[src/rtl/alarm_pkg.sv]
// Shared types and defaults for the alarm buzzer driver and its tone generator.
package alarm_pkg;

  typedef enum logic [2:0] {
    ST_IDLE,
    ST_BEEP_ON,
    ST_BEEP_OFF,
    ST_SNOOZE,
    ST_SILENCED
  } buzz_state_t;

  localparam int DEF_TONE_DIV       = 25000;
  localparam int DEF_BEEP_ON_TICKS  = 5;
  localparam int DEF_BEEP_OFF_TICKS = 5;
  localparam int DEF_SNOOZE_TICKS   = 3000;
  localparam int DEF_TIMEOUT_TICKS  = 600;

  // Width needed to count 0..n-1, never less than one bit.
  function automatic int cnt_w(input int n);
    return (n > 1) ? $clog2(n) : 1;
  endfunction

  function automatic int max3(input int a, input int b, input int c);
    int m;
    m = (a > b) ? a : b;
    return (m > c) ? m : c;
  endfunction

endpackage

[src/rtl/alarm_tone_gen.sv]
// Square-wave tone: toggles every TONE_DIV cycles while enabled; counter and tone
// are held cleared whenever the enable is low, so each burst starts from a known phase.
module alarm_tone_gen
  import alarm_pkg::*;
#(
  parameter int TONE_DIV = DEF_TONE_DIV
) (
  input  logic clk,
  input  logic reset,
  input  logic en_i,
  output logic tone_o
);

  localparam int            TW   = cnt_w(TONE_DIV);
  localparam logic [TW-1:0] LAST = TW'(TONE_DIV - 1);

  logic [TW-1:0] cnt_q, cnt_d;
  logic          tone_q, tone_d;

  always_comb begin
    cnt_d  = '0;
    tone_d = 1'b0;
    if (en_i) begin
      if (cnt_q == LAST) begin
        cnt_d  = '0;
        tone_d = ~tone_q;
      end else begin
        cnt_d  = cnt_q + TW'(1);
        tone_d = tone_q;
      end
    end
  end

  always_ff @(posedge clk) begin
    if (reset) begin
      cnt_q  <= '0;
      tone_q <= 1'b0;
    end else begin
      cnt_q  <= cnt_d;
      tone_q <= tone_d;
    end
  end

  assign tone_o = tone_q;

endmodule

[src/rtl/alarm_buzzer_driver.sv]
// Turns the alarm-match level into a beep cadence with snooze and auto-silence timeout.
// Snooze support is built only when ALARM_BUZZER_SNOOZE_EN is defined.
module alarm_buzzer_driver
  import alarm_pkg::*;
#(
  parameter int TONE_DIV       = DEF_TONE_DIV,
  parameter int BEEP_ON_TICKS  = DEF_BEEP_ON_TICKS,
  parameter int BEEP_OFF_TICKS = DEF_BEEP_OFF_TICKS,
  parameter int SNOOZE_TICKS   = DEF_SNOOZE_TICKS,
  parameter int TIMEOUT_TICKS  = DEF_TIMEOUT_TICKS
) (
  input  logic clk,
  input  logic reset,
  input  logic alarm_in,
  input  logic tick,
  input  logic snooze,
  output logic buzzer,
  output logic active,
  output logic snoozing
);

  localparam int            PW       = cnt_w(max3(BEEP_ON_TICKS, BEEP_OFF_TICKS, SNOOZE_TICKS));
  localparam int            TW       = cnt_w(TIMEOUT_TICKS);
  localparam logic [PW-1:0] ON_LAST  = PW'(BEEP_ON_TICKS - 1);
  localparam logic [PW-1:0] OFF_LAST = PW'(BEEP_OFF_TICKS - 1);
  localparam logic [TW-1:0] TO_LAST  = TW'(TIMEOUT_TICKS - 1);

  buzz_state_t   state_q, state_d;
  logic [PW-1:0] phase_q, phase_d;
  logic [TW-1:0] timeout_q, timeout_d;
  logic          active_q, snoozing_q;
  logic          beeping;
  logic          snz_evt;
  logic          tone;

`ifdef ALARM_BUZZER_SNOOZE_EN
  localparam logic [PW-1:0] SNZ_LAST = PW'(SNOOZE_TICKS - 1);
  logic snooze_q;

  assign snz_evt = snooze & ~snooze_q;

  always_ff @(posedge clk) begin
    if (reset) snooze_q <= 1'b0;
    else       snooze_q <= snooze;
  end
`else
  logic unused_snooze;

  assign snz_evt       = 1'b0;
  assign unused_snooze = snooze;
`endif

  // Alarm release beats timeout, timeout beats snooze, snooze beats cadence.
  always_comb begin
    state_d = state_q;
    beeping = (state_q == ST_BEEP_ON) || (state_q == ST_BEEP_OFF);
    if (!alarm_in) begin
      state_d = ST_IDLE;
    end else if (beeping && tick && (timeout_q == TO_LAST)) begin
      state_d = ST_SILENCED;
    end else if (beeping && snz_evt) begin
      state_d = ST_SNOOZE;
    end else begin
      case (state_q)
        ST_IDLE:     state_d = ST_BEEP_ON;
        ST_BEEP_ON:  if (tick && (phase_q == ON_LAST))  state_d = ST_BEEP_OFF;
        ST_BEEP_OFF: if (tick && (phase_q == OFF_LAST)) state_d = ST_BEEP_ON;
`ifdef ALARM_BUZZER_SNOOZE_EN
        ST_SNOOZE:   if (tick && (phase_q == SNZ_LAST)) state_d = ST_BEEP_ON;
`endif
        default:     state_d = state_q;
      endcase
    end

    if (state_d != state_q)
      phase_d = '0;
    else if (tick && (beeping || (state_q == ST_SNOOZE)))
      phase_d = phase_q + PW'(1);
    else
      phase_d = phase_q;

    // Held through snooze so the timeout spans the whole alarm session.
    if (state_q == ST_IDLE)
      timeout_d = '0;
    else if (tick && beeping && (timeout_q != TO_LAST))
      timeout_d = timeout_q + TW'(1);
    else
      timeout_d = timeout_q;
  end

  always_ff @(posedge clk) begin
    if (reset) begin
      state_q    <= ST_IDLE;
      phase_q    <= '0;
      timeout_q  <= '0;
      active_q   <= 1'b0;
      snoozing_q <= 1'b0;
    end else begin
      state_q    <= state_d;
      phase_q    <= phase_d;
      timeout_q  <= timeout_d;
      active_q   <= (state_d == ST_BEEP_ON) || (state_d == ST_BEEP_OFF);
      snoozing_q <= (state_d == ST_SNOOZE);
    end
  end

  alarm_tone_gen #(
    .TONE_DIV (TONE_DIV)
  ) u_tone (
    .clk    (clk),
    .reset  (reset),
    .en_i   (state_q == ST_BEEP_ON),
    .tone_o (tone)
  );

  assign buzzer   = tone & (state_q == ST_BEEP_ON);
  assign active   = active_q;
  assign snoozing = snoozing_q;

endmodule

[config.mk]
export PLATFORM = asap7
export DESIGN_NAME = alarm_buzzer_driver
export DESIGN_NICKNAME = d
export VERILOG_FILES = /design/src/rtl/alarm_pkg.sv /design/src/rtl/alarm_tone_gen.sv /design/src/rtl/alarm_buzzer_driver.sv
export SDC_FILE = /design/constraint.sdc
export NUM_CORES = 1
export LEC_CHECK = 0
export ABC_AREA = 1
export BUFFER_PORTS_ARGS = -buffer_cell BUFx2_ASAP7_75t_R
export CORE_MARGIN = 1.2
export CORE_UTILIZATION = 41
export CORNER = TC
export DETAILED_ROUTE_END_ITERATION = 6
export GPL_ROUTABILITY_DRIVEN = 1
export SLEW_MARGIN = 20
export SYNTH_ARGS = -nofsm -noshare
export SYNTH_HDL_FRONTEND = slang
export SYNTH_SLANG_ARGS = --single-unit
[constraint.sdc]
# times in ps, capacitances in fF
create_clock -name clk -period 710 [get_ports clk]
set_clock_uncertainty 10 [all_clocks]
set_input_delay 71 -clock clk [delete_from_list [all_inputs] [get_ports clk]]
set_output_delay 71 -clock clk [all_outputs]
set_load 2 [all_outputs]
==> results_dict.tcl, run 1 <==
set metrics [dict create \
    die_y_um 11.8 \
    crit_cells 10 \
    routed-wl-m3_um 226 \
    postRouteWirelength_um 481 \
    p_seq_frac 0.600 \
    ys_ff_latch 43 \
    worst-setup-path-type "reg -> reg" \
    io_pins 8 \
    comb_power_share 0.063 \
    cts_buffers 5 \
    yosysWarnings 1 \
    avgSynthCellArea_um2 0.125 \
    cts_buffer_depth 2 \
    hpwl_um 374 \
    synth_comb_area_leader "simple AND/OR/NAND/NOR gates" \
    place_congestion 0.509 \
    path_buf_inv 2 \
    drv_cap 0 \
    clock_sink_count 43 \
    dr.max_layer_used "M5" \
    crit_slowest_cell "DFFHQNx1" \
    relSlewSlack 0.589 \
    path_clk_slew_ps 40 \
    p_total_mw 0.120 \
    hold_buffers 0 \
    dp_slack_ps 354 \
    power.density_nw_per_um2 3060 \
    synth.most_common_cell "INVx1" \
    cts_htree_levels 2 \
    drive_above_1_share 0.213 \
    core_um2 85.8 \
    m2_length_um 223 \
    cts_setup_buffers 0 \
    crit_fanout 12 \
    drtAntennaViolNets 0 \
    ff2ff_path_depth 10 \
    fin_nets 305 \
    rows 34 \
    ys_dominant_reg_cell "DFFHQNx1" \
    synth_commonest_cells "44 x INVx1, 43 x DFFHQNx1, 39 x NAND2x1, 33 x NOR2x1, 21 x AND3x1" \
    grtUsageTotal 0.0466 \
    grt_max_degree 14 \
    synthTopCellsByArea "DFFHQNx1 34%, NAND2x1 9.4%, NOR2x1 7.9%" \
    die_area_um2 140 \
    area_growth_pct 7.20 \
    cp_top_family "simple AND/OR/NAND/NOR gates" \
    clk_latency_ps 56 \
    syn_inst 291 \
    start_util 0.425 \
    fmax_mhz 2790 \
    post_synth_and_or_nand_nor_area_fraction 0.414 \
    timing.final.crit_share 0.505 \
    initialDrtViolationCount 28 \
    outcome "finished clean" \
    layout_setup_ws_ps 351 \
    min_period_ps 359 \
    clock_power_share 0.338 \
    final-max-slew-violation-count 0 \
    endpoint_kind "flop" \
    via_per_inst 5.75 \
    postSynth.asyncResetShare 0 \
    hold_viol 0 \
    num_antenna_cells 0 \
    first_global_vias 2072 \
    grt_pass1_wl_um 858 \
    rsz0062_at_grt "false" \
    remaining_drc_errors 0 \
    cp-start-kind "flop" \
    crit_required_ps 754 \
    vdd_drop_max_uv 791 \
    hold_class "in -> reg" \
    p_int_mw 0.0897 \
    crit_path_max_incr_delay_ps 85 \
    portBuffers 6 \
    synth_fa_ha_area_frac 0 \
    synth.distinct_cells 28 \
    fin_util 0.456 \
    gr-total-overflow 0 \
    cts_tree "done" \
    p_sw_mw 0.0298 \
    synth_fp_nets 296 \
    worst_pin_slew_ps 132 \
    synth_top_area_frac 0.344 \
    die_w_um 11.8 \
    drt_pre_antenna_iters 2 \
    root_buffer "BUFx2" \
    cp.arrival_ps 402 \
    synthXorXnorAreaFrac 0.0484 \
    crit_path_cell_trace "NAND2x2, INVx4, NOR2x2, NAND2x2, INVx4, AOI21x1, OAI21x1, AOI21x1, NAND3x2, NOR2x1" \
    synth_top_area_cell "DFFHQNx1" \
    cts_resized 0 \
    leakage_nw 31.9 \
    synth_compound_area_frac 0.119 \
    setup_viol 0 \
    m4WireLength_um 22 \
    sw_frac_of_total 0.249 \
    ys_seq_area_frac 0.344 \
    syn_area_um2 36.5 \
    vias 2122 \
    avgRoutedWirePerCell_um 1.30 \
    finalSetupTns_ps 0 \
    whs_path_depth 2 \
]
## area by class of cell
type / instances / area, µm²
fillers: 486 / 46.7
multi-input cells: 197 / 21.2
flip-flops and latches: 43 / 12.5
inverters: 47 / 2.16
well taps: 68 / 1.98
clock buffers: 7 / 0.685
repair buffers: 6 / 0.437
clock inverters: 1 / 0.0729
## layout by cell type, fill, tap and decap left out, types with 8 or more instances in the layout
cell and count:
INVx1 44, DFFHQNx1 43, NAND2x1 39, NOR2x1 33, AND3x1 21, AOI21x1 13, AO21x1 11, NOR2x2 11
BUFx2 11, XOR2x2 10, NOR3x1 9, AND2x2 9, OA21x2 8
## flip-flops by register name (all words and copies together) (netlist names)
register / count
u_tone.cnt_q: 15
phase_q: 12
state_q: 3
snoozing: 1
active: 1
timeout_q: 10
u_tone.tone_o: 1
## final timing paths
check / from / endpoint / slack, ps
setup / recovery: state_q[0] / phase_q[11] / 351
hold / removal: reset / state_q[2] / 25
setup reg to reg: state_q[0] / phase_q[11] / 351
hold reg to reg: u_tone.cnt_q[9] / u_tone.cnt_q[9] / 42
## cell families (layout without fill, tap and decap cells)
group                  after synthesis  after routing
flip-flops                          43             43
XOR/XNOR                            11             11
AO/OA/AOI/OAI                       40             40
buffers and inverters               51             61
AND/OR/NAND/NOR                    146            146
## through the flow
stage / hold slack (ps) / instances / area, µm²
6_report: 24.9 / 369 / 39.1
5_1_grt: 23.4 / 369 / 39.1
4_1_cts: 24.3 / 369 / 39.1
3_5_place_dp: 43.8 / 361 / 38.3
3_3_place_gp: 43.2 / 361 / 38.3
2_1_floorplan: 41.5 / 291 / 36.5
## power groups by stage
| stage | Sequential (mW) | Combinational (mW) | Clock, mW |
|---|---|---|---|
| final | 0.0717 | 0.00748 | 0.0403 |
| after global routing | 0.0717 | 0.00791 | 0.0437 |
| after CTS | 0.0717 | 0.00758 | 0.0416 |
| after detailed placement | 0.0750 | 0.00756 | 0 |
| after global placement | 0.0750 | 0.00755 | 0 |
| after floorplan | 0.0748 | 0.00756 | 0 |
## routing by layer
layer,vias to the layer above,GRT usage
M7,-,0
M6,0,0
M5,0,0.0123
M4,9,0.0150
M3,43,0.0906
M2,1136,0.109
M1,934,-
Power figures use the tool's default switching activity.
==> run 2: changes to the inputs <==
- ABC_AREA: 1 -> 0
- clock period: 710 -> 370 ps (I/O delays scaled with it)
==> run 2 against run 1 <==
  * Sequential power is 92% higher
  * Flip-flop and latch count unchanged
  * Largest cell class unchanged
  * Synthesized cell count down 25%
  * Wire length down 16%
  * First-iteration DRC count is 64% higher
  * Critical endpoint is now u_tone.cnt_q[13]
==> results_dict.tcl, run 2 <==
set metrics [dict create \
    crit_path_max_incr_delay_ps 67 \
    start_util 0.435 \
    yosysWarnings 1 \
    setup_viol 0 \
    ys_seq_area_frac 0.423 \
    ys_ff_latch 43 \
    avgRoutedWirePerCell_um 1.41 \
    min_period_ps 325 \
    worstReg2RegStart "u_tone.cnt_q[3]" \
    synth_commonest_cells "43 x DFFHQNx1, 28 x AND3x1, 20 x NAND2x1, 20 x OR3x1, 16 x INVx1" \
    core_um2 68.2 \
    remaining_drc_errors 0 \
    postRouteWirelength_um 405 \
    syn_inst 217 \
    crit_required_ps 401 \
    portBuffers 6 \
    critPathMostFrequentCell "OR3x1" \
    first_global_vias 1658 \
    clock_power_share 0.280 \
    p_sw_mw 0.0470 \
    avgSynthCellArea_um2 0.137 \
    cts_buffer_depth 2 \
    postSynth.asyncResetShare 0 \
    drt_pre_antenna_iters 3 \
    worst_pin_slew_ps 91.8 \
    hold_viol 0 \
    synth.most_common_cell "DFFHQNx1" \
    endpoint_kind "flop" \
    layout_setup_ws_ps 45.2 \
    clock_sink_count 43 \
    hpwl_um 304 \
    path_clk_slew_ps 36 \
    synth_top_area_frac 0.423 \
    fmax_mhz 3080 \
    comb_power_share 0.046 \
    cts_tree "done" \
    cp-start-kind "flop" \
    relSlewSlack 0.713 \
    grtUsageTotal 0.0434 \
    syn_area_um2 29.7 \
    ff2ff_setup_slack_ps 45 \
    synth_top_area_cell "DFFHQNx1" \
    ys_dominant_reg_cell "DFFHQNx1" \
    synth.distinct_cells 30 \
    finalSetupTns_ps 0 \
    worst-setup-path-type "reg -> reg" \
    sw_frac_of_total 0.230 \
    leakage_nw 28.2 \
    p_seq_frac 0.674 \
    final_cell_mix "43 x DFFHQNx1, 28 x AND3x1, 20 x NAND2x1, 20 x OR3x1, 16 x INVx1" \
    place_congestion 0.542 \
    p_int_mw 0.157 \
    p_total_mw 0.204 \
    io_pins 8 \
    crit_start "u_tone.cnt_q[3]" \
    synth_fp_nets 222 \
    outcome "finished clean" \
    grt_pass1_wl_um 702 \
    synthTopCellsByArea "DFFHQNx1 42%, AND3x1 8.3%, NAND2x1 5.9%" \
    final-max-slew-violation-count 0 \
    root_buffer "BUFx2" \
    rows 30 \
    initialDrtViolationCount 46 \
    top_register "u_tone.cnt_q" \
    grt_busiest_layer "M2" \
    area_growth_pct 8.60 \
    power.density_nw_per_um2 6340 \
    top_regs "u_tone.cnt_q x15, phase_q x12, timeout_q x10" \
    cp-endpoint "u_tone.cnt_q[13]" \
    hold_class "in -> reg" \
    drtAntennaViolNets 0 \
    grt_max_degree 15 \
    drive_above_1_share 0.259 \
    rsz0062_at_grt "false" \
    cts_htree_levels 2 \
    clk_latency_ps 54 \
    ff2ff_path_depth 6 \
    die_y_um 10.9 \
    crit_slowest_cell "DFFHQNx1" \
    layout_commonest_cell "DFFHQNx1" \
    vias 1766 \
    fin_nets 234 \
    drv_cap 0 \
    via_per_inst 6.13 \
    rr_endpoint "u_tone.cnt_q[13]" \
    cts_buffers 5 \
    cts_resized 0 \
    gr-total-overflow 0 \
    grt.m3_usage 0.0760 \
    crit_path_cell_trace "OR5x1, OR3x1, OR3x1, OR2x2, XNOR2x2, AND2x2" \
    m2_usage 0.108 \
    die_w_um 10.9 \
    cp.arrival_ps 356 \
    crit_fanout 6 \
    dp_slack_ps 47.4 \
    vdd_drop_max_uv 1760 \
    timing.final.crit_share 0.878 \
    num_antenna_cells 0 \
    die_area_um2 119 \
    gr-usage-m4 0.0150 \
    largest_register_ff_count 15 \
]
## run 2: cell count changes after synthesis, sizes merged, moves of 10 or more
| cell | before | now |
|---|---|---|
| NAND2 | 44 | 21 |
| NOR2 | 44 | 4 |
| OR2 | 1 | 12 |
| AOI21 | 13 | 2 |
| AO21 | 11 | 1 |
| OR3 | 5 | 20 |
| INV | 47 | 16 |
## run 2: cell families after synthesis
family | after synthesis | share of synthesized area
simple gates | 119 | 0.385
flops | 43 | 0.423
buf+inv | 23 | 0.0432
compound gates | 21 | 0.0889
xor+xnor | 11 | 0.0604
## run 2: worst min-delay path by stage
stage	from	end	slack, ps	cells past startpoint
CTS	alarm_in	state_q[2]	2	3
floorplan	alarm_in	state_q[2]	41	2
detailed placement	reset	state_q[2]	55	2
finish	alarm_in	state_q[2]	4	3
global route	alarm_in	state_q[2]	2	3
global placement	reset	state_q[2]	56	2
## run 2: critical path, delay by kind of cell (launching register included)
family	cells	cell delay, ps
XOR/XNOR	1	30
flip-flops	1	67
AND/OR/NAND/NOR	5	205
## run 2: per-layer routing
| metal | routed length [µm] | up-vias |
|---|---|---|
| M2 | 197 | 955 |
| M3 | 180 | 35 |
| M6 | 0 | 0 |
| M7 | 0 | - |
| M5 | 8 | 0 |
| M1 | - | 768 |
| M4 | 19 | 8 |
## run 2: area by class of cell
cell class,instances,area [µm²]
Timing Repair Buffer,12,0.948
Clock buffer,6,0.437
Tap cell,60,1.75
Sequential cell,43,12.5
Fill cell,364,36.0
Inverter,16,0.700
Multi-Input combinational cell,151,15.8
## run 2: power by group through the flow
stage	Clock [mW]	Sequential (mW)	Combinational [mW]
floorplan	0	0.144	0.00813
global placement	0	0.144	0.00940
detailed placement	0	0.144	0.00934
CTS	0.0588	0.138	0.00953
global route	0.0630	0.137	0.00998
finish	0.0571	0.138	0.00949
## run 2: stage by stage
step / hold slack (ps) / utilization / area [µm²] / cells
after floorplan: 40.9 / - / 29.7 / 217
after CTS: 2.23 / 0.472 / 32.2 / 288
after global routing: 2.02 / 0.472 / 32.2 / 288
after detailed placement: 54.9 / 0.465 / 31.7 / 281
final: 4.42 / 0.472 / 32.2 / 288
after global placement: 56.2 / 0.465 / 31.7 / 281
## run 2: timing repair
item / CTS / global route
hold endpoints to repair: 1 / 0
setup buffers: 0 / 0
hold buffers: 1 / 0
==> run 3: changes to the inputs <==
- CORE_UTILIZATION: 41 -> 55
- PLACE_DENSITY: default -> 0.74
==> run 3 against run 2 <==
  * Critical path depth did not move
  * Register-to-register slack got worse by 12 ps
  * Non-clock buffer count fell by 1
  * Flip-flop and latch count did not move
  * Combinational power fell by 2.6%
  * Clock-buffer cell count did not move
  * Final area fell by 1.0%
  * Critical path type unchanged
==> results_dict.tcl, run 3 (same netlist as run 2, synthesis figures left out) <==
set metrics [dict create \
    outcome "finished clean" \
    core_um2 51.2 \
    rows 26 \
    remaining_drc_errors 0 \
    timing.final.crit_share 0.910 \
    cp-start-kind "flop" \
    die_area_um2 94.9 \
    power.density_nw_per_um2 6350 \
    drt_pre_antenna_iters 4 \
    cts_htree_levels 2 \
    path_clk_slew_ps 34 \
    comb_power_share 0.046 \
    hold_viol 0 \
    hold_class "in -> reg" \
    relSlewSlack 0.715 \
    gr-total-overflow 0 \
    worst_pin_slew_ps 91.3 \
    m4WireLength_um 20 \
    grt_pass1_wl_um 730 \
    vias 1841 \
    rsz0062_at_grt "false" \
    fill_cells 268 \
    cts_buffer_depth 2 \
    fmax_mhz 2970 \
    largest_register_ff_count 15 \
    min_period_ps 337 \
    cts_buffers 5 \
    num_antenna_cells 0 \
    via_per_inst 6.60 \
    vdd_drop_max_uv 2050 \
    drive_above_1_share 0.256 \
    avgRoutedWirePerCell_um 1.49 \
    worst-setup-path-type "reg -> reg" \
    layout_commonest_cell "DFFHQNx1" \
    drv_cap 0 \
    p_int_mw 0.157 \
    endpoint_kind "flop" \
    clk_latency_ps 52 \
    final-max-slew-violation-count 0 \
    fin_nets 233 \
    area_growth_pct 7.52 \
    start_util 0.580 \
    clock_sink_count 43 \
    crit_required_ps 401 \
    initialDrtViolationCount 14 \
    die_w_um 9.74 \
    top_register "u_tone.cnt_q" \
    cts_tree "done" \
    p_total_mw 0.203 \
    sw_frac_of_total 0.224 \
    top_regs "u_tone.cnt_q x15, phase_q x12, timeout_q x10" \
    final_cell_mix "43 x DFFHQNx1, 28 x AND3x1, 20 x NAND2x1, 20 x OR3x1, 16 x INVx1" \
    postRouteWirelength_um 416 \
    grt_max_degree 15 \
    crit_fanout 5 \
    root_buffer "BUFx2" \
    clock_power_share 0.274 \
    io_pins 8 \
    grtUsageTotal 0.0557 \
    leakage_nw 28.0 \
    p_sw_mw 0.0453 \
    drtAntennaViolNets 0 \
    setup_viol 0 \
    place_congestion 0.541 \
    die_y_um 9.74 \
    portBuffers 6 \
    hpwl_um 320 \
    routed-wl-m3_um 232 \
    m2_length_um 158 \
    p_seq_frac 0.680 \
    cp.arrival_ps 368 \
    finalSetupTns_ps 0 \
    first_global_vias 1751 \
]
[run 3: cell types whose count changed in the layout (fill, tap and decap cells not counted), sizes merged]
cell,delta
BUF,-1
[run 3: routing by layer]
metal	up-vias	GRT usage	part of all wire
M6	0	0	0
M5	0	0.0113	0.012
M7	-	0	0
M2	1000	0.111	0.38
M4	7	0.0184	0.048
M1	766	-	-
M3	68	0.125	0.56
[run 3: timing repair]
item                      CTS  global route
resized for setup           0             0
setup buffers               0             0
hold buffers                1             0
hold endpoints to repair    1             0
[run 3: per-stage QoR]
stage	util	setup WS [ps]	hold WS (ps)	cells	area, µm²
floorplan	-	36.7	40.9	217	29.7
global placement	0.613	42.9	55.5	272	31.4
detailed placement	0.613	39.7	54.8	272	31.4
CTS	0.623	34.7	3.72	279	31.9
global route	0.623	28.0	5.46	279	31.9
finish	0.623	33.3	5.95	279	31.9
[run 3: worst paths after layout]
| check | depth (start not counted) | start | endpoint | slack (ps) |
|---|---|---|---|---|
| min reg2reg | 2 | timeout_q[5] | timeout_q[5] | 58 |
| max | 6 | phase_q[1] | phase_q[11] | 33 |
| min | 3 | alarm_in | state_q[2] | 6 |
| max reg2reg | 6 | phase_q[1] | phase_q[11] | 33 |
[run 3: cell type report]
type / count / area, µm² / area share
sequential: 43 / 12.5 / 0.393
tap: 52 / 1.52 / 0.0475
multi-input combinational: 151 / 15.8 / 0.497
clock buffer: 6 / 0.437 / 0.0137
timing repair buffer: 11 / 0.860 / 0.0270
inverter: 16 / 0.700 / 0.0219
[run 3: power by group through the flow]
stage,clock network [mW],logic (mW),registers [mW]
final,0.0555,0.00924,0.138
after global routing,0.0604,0.00970,0.138
after CTS,0.0563,0.00924,0.138
after detailed placement,0,0.00903,0.144
after global placement,0,0.00890,0.144
after floorplan,0,0.00813,0.144
[run 3: critical path, stage by stage (launching register included)]
cell	delay, ps
DFFHQNx1	73
OR4x1	47
OR4x1	53
OR5x1	55
OR3x1	33
XOR2x2	35
AND2x4	18
